File: src/rtl/rs_mult_pkg.sv
// rs_mult_pkg: shared sizing and FSM state encoding for the shift-add multiplier sequencer.
package rs_mult_pkg;
   localparam int N  = 6;
   localparam int PW = 2 * N;
   typedef enum logic [1:0] {IDLE, LOAD, SHIFT, CAPTURE} state_e;
   function automatic int cnt_width(input int n);
      return $clog2(n) + 1;
   endfunction
endpackage

File: src/rtl/rs_mult_sequencer.sv
// rs_mult_sequencer: serialises the multiplier LSB first into a shift-add datapath
// and captures the accumulator once N bits have been applied.
module rs_mult_sequencer
   import rs_mult_pkg::*;
#(
   parameter int N  = rs_mult_pkg::N,
   parameter int PW = rs_mult_pkg::PW
) (
   input  logic          clk,
   input  logic          rst_n,
   input  logic          start,
   input  logic [N-1:0]  a,
   input  logic [N-1:0]  b,
   output logic          x_bit,
   output logic [N-1:0]  y_out,
   output logic          load_out,
   input  logic [PW-1:0] p_in,
   output logic          busy,
   output logic          done,
   output logic [PW-1:0] product
);
   localparam int CW = cnt_width(N);
   state_e          state_q, state_d;
   logic [CW-1:0]   cnt_q, cnt_d;
   logic [N-1:0]    a_q, a_d, b_q, b_d;
   logic [PW-1:0]   prod_q, prod_d;
   logic            done_q, done_d;
   logic            accept, last, cap;
   always_ff @(posedge clk or negedge rst_n)
      if (!rst_n) state_q <= IDLE;
      else        state_q <= state_d;
   always_comb begin
      accept  = (state_q == IDLE) && start;
      last    = cnt_q == CW'(N - 1);
      cap     = state_q == CAPTURE;
      state_d = (state_q == IDLE)  ? (start ? LOAD : IDLE) :
                (state_q == LOAD)  ? SHIFT :
                (state_q == SHIFT) ? (last ? CAPTURE : SHIFT) : IDLE;
   end
   always_comb begin
      load_out = (state_q == IDLE) || (state_q == LOAD);
      busy     = state_q != IDLE;
      x_bit    = (state_q == SHIFT) & a_q[0];
      y_out    = b_q;
      done     = done_q;
      product  = prod_q;
   end
   // Operands are captured only on acceptance so later input changes cannot leak in.
   always_comb begin
      a_d    = accept ? a : (state_q == SHIFT) ? a_q >> 1 : a_q;
      b_d    = accept ? b : b_q;
      cnt_d  = (state_q == LOAD) ? '0 : (state_q == SHIFT) ? cnt_q + 1'b1 : cnt_q;
      prod_d = cap ? p_in : prod_q;
      done_d = cap;
   end
   always_ff @(posedge clk or negedge rst_n)
      if (!rst_n) begin
         cnt_q  <= '0;
         a_q    <= '0;
         b_q    <= '0;
         prod_q <= '0;
         done_q <= 1'b0;
      end else begin
         cnt_q  <= cnt_d;
         a_q    <= a_d;
         b_q    <= b_d;
         prod_q <= prod_d;
         done_q <= done_d;
      end
endmodule

File: config.mk
export PLATFORM = asap7
export DESIGN_NAME = rs_mult_sequencer
export DESIGN_NICKNAME = d
export VERILOG_FILES = /design/src/rtl/rs_mult_pkg.sv /design/src/rtl/rs_mult_sequencer.sv
export SDC_FILE = /design/constraint.sdc
export NUM_CORES = 1
export LEC_CHECK = 0
export BUFFER_PORTS_ARGS = -buffer_cell BUFx4_ASAP7_75t_R
export CORE_ASPECT_RATIO = 0.9
export CORE_UTILIZATION = 52
export CORNER = TC
export CTS_CLUSTER_DIAMETER = 40
export DETAILED_ROUTE_END_ITERATION = 10
export HOLD_SLACK_MARGIN = 15.0
export PLACE_DENSITY = 0.81
export RECOVER_POWER = 25
export SYNTH_ARGS = -nofsm -noshare
export SYNTH_HDL_FRONTEND = slang
export SYNTH_SLANG_ARGS = --single-unit
export TNS_END_PERCENT = 100
File: constraint.sdc
# times in ps, capacitances in fF
create_clock -name clk -period 250 [get_ports clk]
set_clock_uncertainty 15 [all_clocks]
set_input_delay 12.5 -clock clk [delete_from_list [all_inputs] [get_ports clk]]
set_output_delay 12.5 -clock clk [all_outputs]
set_load 1 [all_outputs]
### Word level (Yosys, flattened, before mapping)

Cells that the tools add are included.
Widths: inputs -> output; s select.

| word-level totals | value |
|---|---|
| register bits after elaboration | 31 |
| input bits | 27 |
| word-level logic and storage cells | 27 |

| operators by class | value |
|---|---|
| add/sub/neg operators | 1 |
| eq/ne operators | 4 |
| mux-type cells | 9 |
| bitwise operators | 1 |
| reductions and logical operators | 6 |

Operators by type and width:

| kind | number |
|---|---|
| $mux 6 | 2 |
| $mux 4 | 2 |
| $mux 2 | 3 |
| $reduce_bool 2->1 | 3 |
| $add 4x1->4 const B | 1 |
| $eq 2x2->1 const B | 2 |
| $eq 4x3->1 const B | 1 |
| $eq 2x1->1 const B | 1 |
| $logic_not 2->1 | 1 |
| $mux 1 | 2 |
| $and 1x1->1 | 1 |
| $logic_and 1x1->1 | 1 |
| $logic_or 1x1->1 | 1 |

### Longest topological paths before layout

Gate-level depths: netlist (run 1).

| depth | value |
|---|---|
| depth in word-level cells | 5 |
| gate-level depth with buffers | 6 |

### Worst setup path after synthesis (run 1)

OpenSTA, ideal clock, no wires.

| timing | value |
|---|---|
| kind | flip-flop to flip-flop |
| start point | register state_q[1] |
| end point | register cnt_q[2] |
| arrival | 196.6 ps |
| data required time | 213.1 ps |
| path slack | 16.5 ps |
| stages on the path, launching flop included | 7 |
| buffers on the path | 2 |
| clock period less this slack | 233.5 ps |
| cell sequence | DFFASRHQNx1 -> BUFx6f -> INVx3 -> BUFx4f -> AND3x1 -> AO21x1 -> AO32x1 |

| between the ends | value |
|---|---|
| longest elaborated chain between the ends | 2 |

Ends and longest elaborated chain:

| element | RTL line | source |
|---|---|---|
| from (decl) | rs_mult_sequencer.sv:23 | `state_e state_q, state_d;` |
| from (signal assigned) | rs_mult_sequencer.sv:31 | `else state_q <= state_d;` |
| $eq 2x1->1 or $eq 2x2->1 (tied branches) | rs_mult_sequencer.sv:52 | `cnt_d = (state_q == LOAD) ? '0 : (state_q == SHIFT) ? cnt_q + 1'b1 : cnt_q;` |
| $mux 4 or $reduce_bool 2->1 (tied branches) | -- |  |
| to (signal assigned) | rs_mult_sequencer.sv:64 | `cnt_q <= cnt_d;` |
| to (decl) | rs_mult_sequencer.sv:24 | `logic [CW-1:0] cnt_q, cnt_d;` |

Several ways; a longest one is shown, not always the timed one.
A chain may end at the register's enable or synchronous reset.

### Worst setup path in the final report (run 1)

| timing | value |
|---|---|
| start point | register state_q[1] |
| end point | register a_q[0] |

| between the ends | value |
|---|---|
| longest elaborated chain between the ends | 3 |

Ends and longest elaborated chain:

| element | RTL line | source |
|---|---|---|
| $logic_not 2->1 | rs_mult_sequencer.sv:33 | `accept = (state_q == IDLE) && start;` |
| $logic_and 1x1->1 | rs_mult_sequencer.sv:33 |  |
| $mux 6 or $reduce_bool 2->1 (tied branches) | -- |  |
| to (signal assigned) | rs_mult_sequencer.sv:59 | `a_q <= '0;` |
| to (signal assigned) | rs_mult_sequencer.sv:65 | `a_q <= a_d;` |
| to (decl) | rs_mult_sequencer.sv:25 | `logic [N-1:0] a_q, a_d, b_q, b_d;` |

Several ways; a longest one is shown, not always the timed one.

==> metrics, run 1 <==
outcome finished, final reports clean; Max clock buf depth 2; PortBufs between 40 and 50; CP Capture Type flip-flop; most frequent cells in the layout BUFx2, BUFx4, DFFASRHQNx1, TIEHIx1, INVx1; Tot Pwr 808 uW; Worst Path Arrival 264 ps; critical path class reg -> reg; drt wl/cell ~1.5 um; DR DRC count 0; # setup viols final 0; Pleak roughly 26 nW; Placer Congestion 0.532; Die Wd between 8 and 9 um; Initial Util 0.539; measured slew at the worst slew-check pin 132 ps; cell taking the most area after synthesis DFFASRHQNx1; slack of the worst reg-to-reg path roughly 3.3 ps; clk sinks 31; Die Span Y 8.11 um; Max-cap violations 0; Worst IR Drop VDD 9090 uV; CP delay by family, top flip-flops; Yosys warnings 1; Seq cells post-synth 31; vias per inst 5.56; nets 322; vias 1892; GRT Overall Usage 0.0910; worst skew pair latency about 50 ps; Seq/Total Area, Yosys 0.544; RSZ-0062 raised after global routing no; Overflow after GRT 0; TritonCTS clock tree done; diode count 0; period utilization 0.987; distinct cell type count of the synthesized netlist 27; fill count roughly 160; Critical Path Max Stage Delay roughly 79 ps; Setup TNS 0 ps; Compound-Gate Fraction of Synth Area 0.178; Total Wirelength 498 um; XOR/XNOR share of the synthesized area 0.0149; M3 routed WL 251 um; worst path bufs/invs 2; Top Ports 49; max-slew violations 0; Fmax slightly above 4 GHz; core area 40.1 um2; PnR worst setup slack 3.34 ps; top routing layer in use M5; first-pass GRT wire length 829 um; worst min path class in -> async; M2 WL 159 um; CTS root buffer BUFx2; Req. time, crit path 268 ps; drt pass-1 iters 4; synthesized-area fraction occupied by adder cells 0; main combinational cell family by area after synthesis compound AO/OA/AOI/OAI gates; initial drt markers 34; max_slew headroom 0.587; Cells after Synth around 150; Simple-Gate Fraction of Synth Area 0.144; crit start category flip-flop; CP max stage cell DFFASRHQNx1; Inserted Clock Buffers 5; ranking of synthesized cells by area DFFASRHQNx1, AO21x1, AND2x2; Row Count 22; DRT antenna net count 0; post-DP HPWL ~320 um; final-report hold violation count 0; largest net degree at the start of global routing 32; CTS clk-pin slew, worst paths 29 ps; pwr/cell area 23700 mW/mm2; M4 WL just over 60 um; commonest non-fill, non-tap cell in the layout BUFx2; critical path, cell by cell BUFx3 -> AND3x4 -> INVx4 -> AND3x1 -> AO221x1; Post-CTS Resized 0; fin crit period between 200 and 250 ps; H-tree levels 2; syn_area_per_cell 0.145 um2; Synth Cell Area 21.6 um2; Synth top area share 0.544; worst-path maximum fanout 12; DIE AREA 71.3 um2; vias in the first global route 1865; worst slack, placed 17.7 ps; share of cells above drive strength 1 0.530; Layout area overhead 58.1%
power by group:
group / switching, mW / leakage (nW) / internal (mW)
registers: 0.0299 / 5.25 / 0.240
logic: 0.186 / 19.7 / 0.254
clock network: 0.0476 / 0.887 / 0.0508
total: 0.263 / 25.8 / 0.545
final timing paths:
| path | start | to | cells past startpoint |
|---|---|---|---|
| min in group clk | p_in[9] | product[9]$_DFFE_PN0P_ | 5 |
| hold / removal | rst_n | cnt_q[2]$_DFFE_PN0P_ | 4 |
| setup / recovery | state_q[1]$_DFF_PN0_ | a_q[0]$_DFFE_PN0P_ | 5 |
| setup reg to reg | state_q[1]$_DFF_PN0_ | a_q[0]$_DFFE_PN0P_ | 5 |
| hold reg to reg | y_out[5]$_DFFE_PN0P_ | y_out[5]$_DFFE_PN0P_ | 2 |
| max in group asynchronous | rst_n | y_out[1]$_DFFE_PN0P_ | 4 |
layout make-up:
class | instances | area, um2 | share of cell area
timing repair buffer | 117 | 10.1 | 0.297
inverter | 33 | 1.53 | 0.0449
sequential | 31 | 11.8 | 0.344
tap | 44 | 1.28 | 0.0376
clock buffer | 8 | 0.787 | 0.0231
tie | 31 | 1.36 | 0.0397
multi-input combinational | 76 | 7.28 | 0.213
flip-flops by register name, summed over array words and instances, names as in the netlist:
| name | flops |
|---|---|
| state_q | 2 |
| a_q | 6 |
| done | 1 |
| product | 12 |
| y_out | 6 |
| cnt_q | 4 |
cells by family after synthesis:
kind of cell	count (synthesis)
XOR/XNOR	2
AND/OR/NAND/NOR	34
AO/OA/AOI/OAI	40
other	1
buffers and inverters	41
flip-flops	31
per-layer routing:
| layer | vias up | track usage |
|---|---|---|
| M3 | 155 | 0.189 |
| M5 | 0 | 0.0368 |
| M1 | 731 | - |
| M6 | 0 | 0 |
| M4 | 38 | 0.0313 |
| M7 | - | 0 |
| M2 | 968 | 0.189 |
stage by stage:
stage	utilization	hold slack, ps	area, um2	cells
finish	0.851	16.0	34.1	340
floorplan	-	-23.7	22.9	179
detailed placement	0.711	14.6	28.5	267
global placement	0.711	14.3	28.5	267
CTS	0.840	17.8	33.7	335
global route	0.851	18.6	34.1	340
worst min-delay path, stage by stage:
cell and delay, ps:
BUFx2 13, BUFx2 15, BUFx4 21, BUFx2 61
cells in the mapped netlist, drive strengths merged:
cell type   n
AND3        7
XNOR2       1
OA211       4
AND4        2
AND2       15
OR2         2
NOR2        1
NAND2       4
DFFASRHQN  31
XOR2        1
TIEHI       1
AO21       29
OR3         3
OA21        3
INV        33
AO32        3
AO221       1
BUF         8
timing repair:
item,4_1_cts,5_1_grt
hold buffers,58,0
hold endpoints to repair,56,0
setup buffers,2,5
setup endpoints to repair,1,6
(Power assumes the default switching activity.)
==> run 2: changes to the inputs <==
HOLD_SLACK_MARGIN = 5.0   (was 15.0)
SLEW_MARGIN = 25   (was not set)
clock period = 235 ps   (was 250 ps; I/O delays follow)
==> metrics, run 2 (synthesized netlist as in run 1, its figures left out) <==
outcome finished, final reports clean; measured slew at the worst slew-check pin 143 ps; vias per inst 5.66; CP max stage cell DFFASRHQNx1; Net Sw Power 279 uW; Critical Path Max Stage Delay between 70 and 80 ps; M3 Use GR 0.186; core area 40.1 um2; nets 314; Worst IR Drop VDD 9010 uV; diode count 0; DRT antenna net count 0; first-pass GRT wire length 813 um; CTS root buffer BUFx2; Layout area overhead 55.6%; PortBufs 48; Clock power frac 0.116; worst-path maximum fanout 13; sw frac 0.328; post-DP HPWL 333 um; CTS clk-pin slew, worst paths 30 ps; Die Span Y slightly above 8 um; crit start category flip-flop; drt wl/cell 1.51 um; drt pass-1 iters 4; critical path, cell by cell BUFx3 -> AND3x4 -> BUFx4f -> AND2x2 -> AO21x1; clk sinks 31; Fmax 4.33 GHz; Max clock buf depth 2; largest net degree at the start of global routing 32; commonest non-fill, non-tap cell in the layout BUFx2; most frequent cells in the layout BUFx2, BUFx4, DFFASRHQNx1, TIEHIx1, INVx1; Tot Pwr 853 uW; Reg power frac 0.335; Top Ports between 40 and 50; Worst Path Arrival around 250 ps; worst skew pair latency 51 ps; grt peak-use layer M3; Setup TNS 0 ps; Inserted Clock Buffers 5; TritonCTS clock tree done; period utilization 0.984; fill count 161; Req. time, crit path ~250 ps; DIE AREA roughly 71 um2; grt M4 use 0.0365; final-report hold violation count 0; # setup viols final 0; worst path bufs/invs 2; Die Wd roughly 8.8 um; Placer Congestion 0.532; H-tree levels 2; DR DRC count 0; area of the multi-input gates 7.28 um2; Pleak 25.4 nW; Max-cap violations 0; pwr/cell area 25400 mW/mm2; combinational group share of total power 0.548; RSZ-0062 raised after global routing no; flip-flop and latch area 11.8 um2; Initial Util 0.539; max_slew headroom 0.554; initial drt markers 19; Total Wirelength 501 um; Row Count 22; internal power component 573 uW; GR M2 Demand/Resource 0.178; critical path class reg -> reg; worst min path class in -> reg; fin crit period 231 ps; vias 1880; CP Capture Type flip-flop; max reg flops 12; vias in the first global route 1845; Overflow after GRT 0; max-slew violations 0; share of cells above drive strength 1 0.517; GRT Overall Usage 0.0899; CP delay by family, top flip-flops
## run 2: timing repair
action                                 CTS  global route
endpoints found under the hold margin   55             2
resized for setup                        0             2
setup buffers                            4             0
hold buffers                            50             2
setup endpoints to repair                2            15
## run 2: worst min-delay path, stage by stage
cell and delay [ps]:
BUFx2 15, BUFx4 24, BUFx2 19, AO21x2 23
## run 2: power by group through the flow
stage	Sequential [mW]	Clock (mW)	Combinational, mW
after floorplan	0.288	0	0.309
after global placement	0.292	0	0.414
after detailed placement	0.294	0	0.424
after CTS	0.286	0.0996	0.463
after global routing	0.289	0.104	0.485
final	0.286	0.0991	0.468
## run 2: layer usage
metal,wire length (um),up-vias
M5,33,0
M6,0,0
M3,254,165
M2,156,961
M1,-,715
M4,57,39
M7,0,-
## run 2: area by class of cell
cell class,count,share of cell area
flip-flops and latches,31,0.350
repair buffers,109,0.288
multi-input cells,76,0.216
inverters,33,0.0460
tie cells,31,0.0403
well taps,44,0.0382
clock buffers,8,0.0213
## run 2: per-stage QoR
stage | util | cells | instance area, um2 | hold slack [ps] | setup slack [ps]
finish | 0.838 | 332 | 33.6 | 9.29 | 3.80
global route | 0.838 | 332 | 33.6 | 6.01 | 0.0587
global placement | 0.713 | 268 | 28.6 | 13.4 | 16.8
floorplan | - | 179 | 22.9 | -24.4 | 1.49
CTS | 0.833 | 330 | 33.4 | 5.61 | 0.425
detailed placement | 0.713 | 268 | 28.6 | 13.8 | 8.45
## run 2: final timing paths
path	cells after the start	from	slack (ps)	end
max in group asynchronous	4	rst_n	152	product[11]$_DFFE_PN0P_
worst max-delay path	5	state_q[1]$_DFF_PN0_	4	y_out[5]$_DFFE_PN0P_
worst min-delay path	4	a[3]	9	a_q[3]$_DFFE_PN0P_
min in group asynchronous	4	rst_n	16	cnt_q[3]$_DFFE_PN0P_
worst min register to register	2	y_out[2]$_DFFE_PN0P_	54	y_out[2]$_DFFE_PN0P_
worst max register to register	5	state_q[1]$_DFF_PN0_	4	y_out[5]$_DFFE_PN0P_
==> run 3: changes to the inputs <==
ABC_AREA = 1   (was not set)
CORE_UTILIZATION = 53   (was 52)
PLACE_DENSITY = 0.82   (was 0.81)
==> metrics, run 3 <==
cell taking the most area after synthesis DFFASRHQNx1; worst slack, placed 0.764 ps; Overflow after GRT 0; Worst IR Drop VDD just over 10000 uV; most frequent cells after synthesis INVx1, DFFASRHQNx1, NOR2x1; final core utilization 0.913; M3 routed WL 320 um; outcome finished, final reports clean; first-pass GRT wire length 908 um; clk sinks 31; syn_area_per_cell 0.142 um2; Initial Util 0.556; H-tree levels 2; Tot Pwr approximately 930 uW; fill count 114; most frequent cells in the layout BUFx2, BUFx4, INVx1; worst skew pair latency 52 ps; top routing layer in use M5; Max-cap violations 0; vias 2033; share of cells above drive strength 1 0.465; drt pass-1 iters 4; DIE AREA 72.5 um2; Inserted Clock Buffers 5; Synth top area share 0.523; most common flop cell mapped by yosys DFFASRHQNx1; CTS root buffer BUFx2; CP delay by family, top flip-flops; placed cell area 30.0 um2; Yosys warnings 1; period utilization 0.970; Worst Path Arrival 248 ps; Hold Crit Depth 4; DRT antenna net count 0; hold_sp b[3]; Pleak approximately 27 nW; CP Capture Type flip-flop; max-slew violations 0; Cells after Synth between 150 and 200; worst path bufs/invs 2; worst min path class in -> reg; critical path, cell by cell BUFx3 -> NAND2x2 -> NOR2x2 -> BUFx12f -> NOR2x1 -> AO21x1; final-report hold violation count 0; Req. time, crit path about 250 ps; RSZ-0062 raised after global routing yes; Non-Filler Instances 369; Async SR Flop Fraction 1.00; max_slew headroom 0.572; CTS clk-pin slew, worst paths 30 ps; DR DRC count 0; placed cell count 283; Seq cells post-synth 31; max reg flops 12; flip-flop and latch area 11.8 um2; Placer Congestion 0.522; PortBufs 48; fin crit period between 200 and 250 ps; pwr/cell area about 25000 mW/mm2; Fmax 4.39 GHz; worst-path maximum fanout 16; cell with the most instances after synthesis INVx1; Layout area overhead 64.2%; largest net degree at the start of global routing 32; nets 351; worst reg2reg startpoint state_q[1]$_DFF_PN0_; M4 WL 59 um; Seq/Total Area, Yosys 0.523; Critical Path Max Stage Delay 71 ps; distinct cell type count of the synthesized netlist 18; TritonCTS clock tree done; Total Wirelength ~590 um; commonest non-fill, non-tap cell in the layout BUFx2; ranking of synthesized cells by area DFFASRHQNx1, NOR2x1, AO21x1; Die Wd 8.86 um; Worst Reg-to-Reg Cells 6; vias per inst ~5.5; PnR worst setup slack 7.08 ps; post-DP HPWL 304 um; critical path class reg -> reg; crit start category flip-flop; Synth Cell Area 22.5 um2; Row Count 22; Crit. path cell count 6; CP max stage cell DFFASRHQNx1; CP Launch Point state_q[1]$_DFF_PN0_; drt wl/cell 1.60 um; initial drt markers 15; Final Cell Area around 37 um2; Top Ports a little under 50; Max clock buf depth 2; GRT Overall Usage 0.101; area of the multi-input gates 8.51 um2; diode count 0; core area roughly 40 um2; measured slew at the worst slew-check pin between 100 and 150 ps; # setup viols final 0; M2 WL between 150 and 200 um; Die Span Y just over 8 um; vias in the first global route a little under 2000
[run 3: timing repair]
action / CTS / global route
hold buffers: 64 / 7
resized for setup: 1 / 5
setup endpoints to repair: 1 / 13
pin swaps: 1 / 2
endpoints found under the hold margin: 56 / 7
setup buffers: 3 / 4
[run 3: stage by stage]
stage,TNS [ps],hold slack (ps)
6_report,0,6.12
2_1_floorplan,0,-24.4
4_1_cts,0,5.04
5_1_grt,-7.20,4.18
3_5_place_dp,0,14.1
3_3_place_gp,0,13.3
[run 3: worst register-to-register path, delay by kind of cell (launching register included)]
kind                   cells  stage delay [ps]
DFF                        1               71
buffers and inverters      2               56
and+or+nand+nor            3               50
AOI/OAI and AO/OA          1               19
[run 3: path summary, 6_finish.rpt]
path / end / slack (ps)
setup reg to reg: y_out[3]$_DFFE_PN0P_ / 7
hold / removal: y_out[3]$_DFFE_PN0P_ / 6
hold reg to reg: a_q[4]$_DFFE_PN0P_ / 60
max in group asynchronous: product[11]$_DFFE_PN0P_ / 157
setup / recovery: y_out[3]$_DFFE_PN0P_ / 7
min in group asynchronous: y_out[1]$_DFFE_PN0P_ / 15
[run 3: logic make-up (layout without fill, tap and decap cells)]
family                    Yosys count  count (layout)  share of synthesized area
other                               1              31                    0.00195
xor gates and xnor gates            1               1                    0.00714
and+or+nand+nor                    51              51                      0.210
DFF                                31              31                      0.523
buffers and inverters              39             176                      0.102
AOI/OAI and AO/OA                  35              35                      0.156
[run 3: layout make-up]
cell class,instances,area share
Clock buffer,8,0.0194
Inverter,34,0.0415
Multi-Input combinational cell,87,0.231
Sequential cell,31,0.319
Tap cell,44,0.0348
Tie cell,31,0.0368
Timing Repair Buffer,134,0.318
[run 3: power breakdown]
part	switching, mW	leakage, nW	internal, mW
Combinational	0.247	20.8	0.274
Clock	0.0535	0.784	0.0475
Sequential	0.0556	5.23	0.257
[run 3: per-layer routing]
layer  up-vias  GRT usage
M1         772          -
M2        1079      0.184
M5           0     0.0440
M7           -          0
M3         144      0.232
M4          38     0.0264
M6           0          0
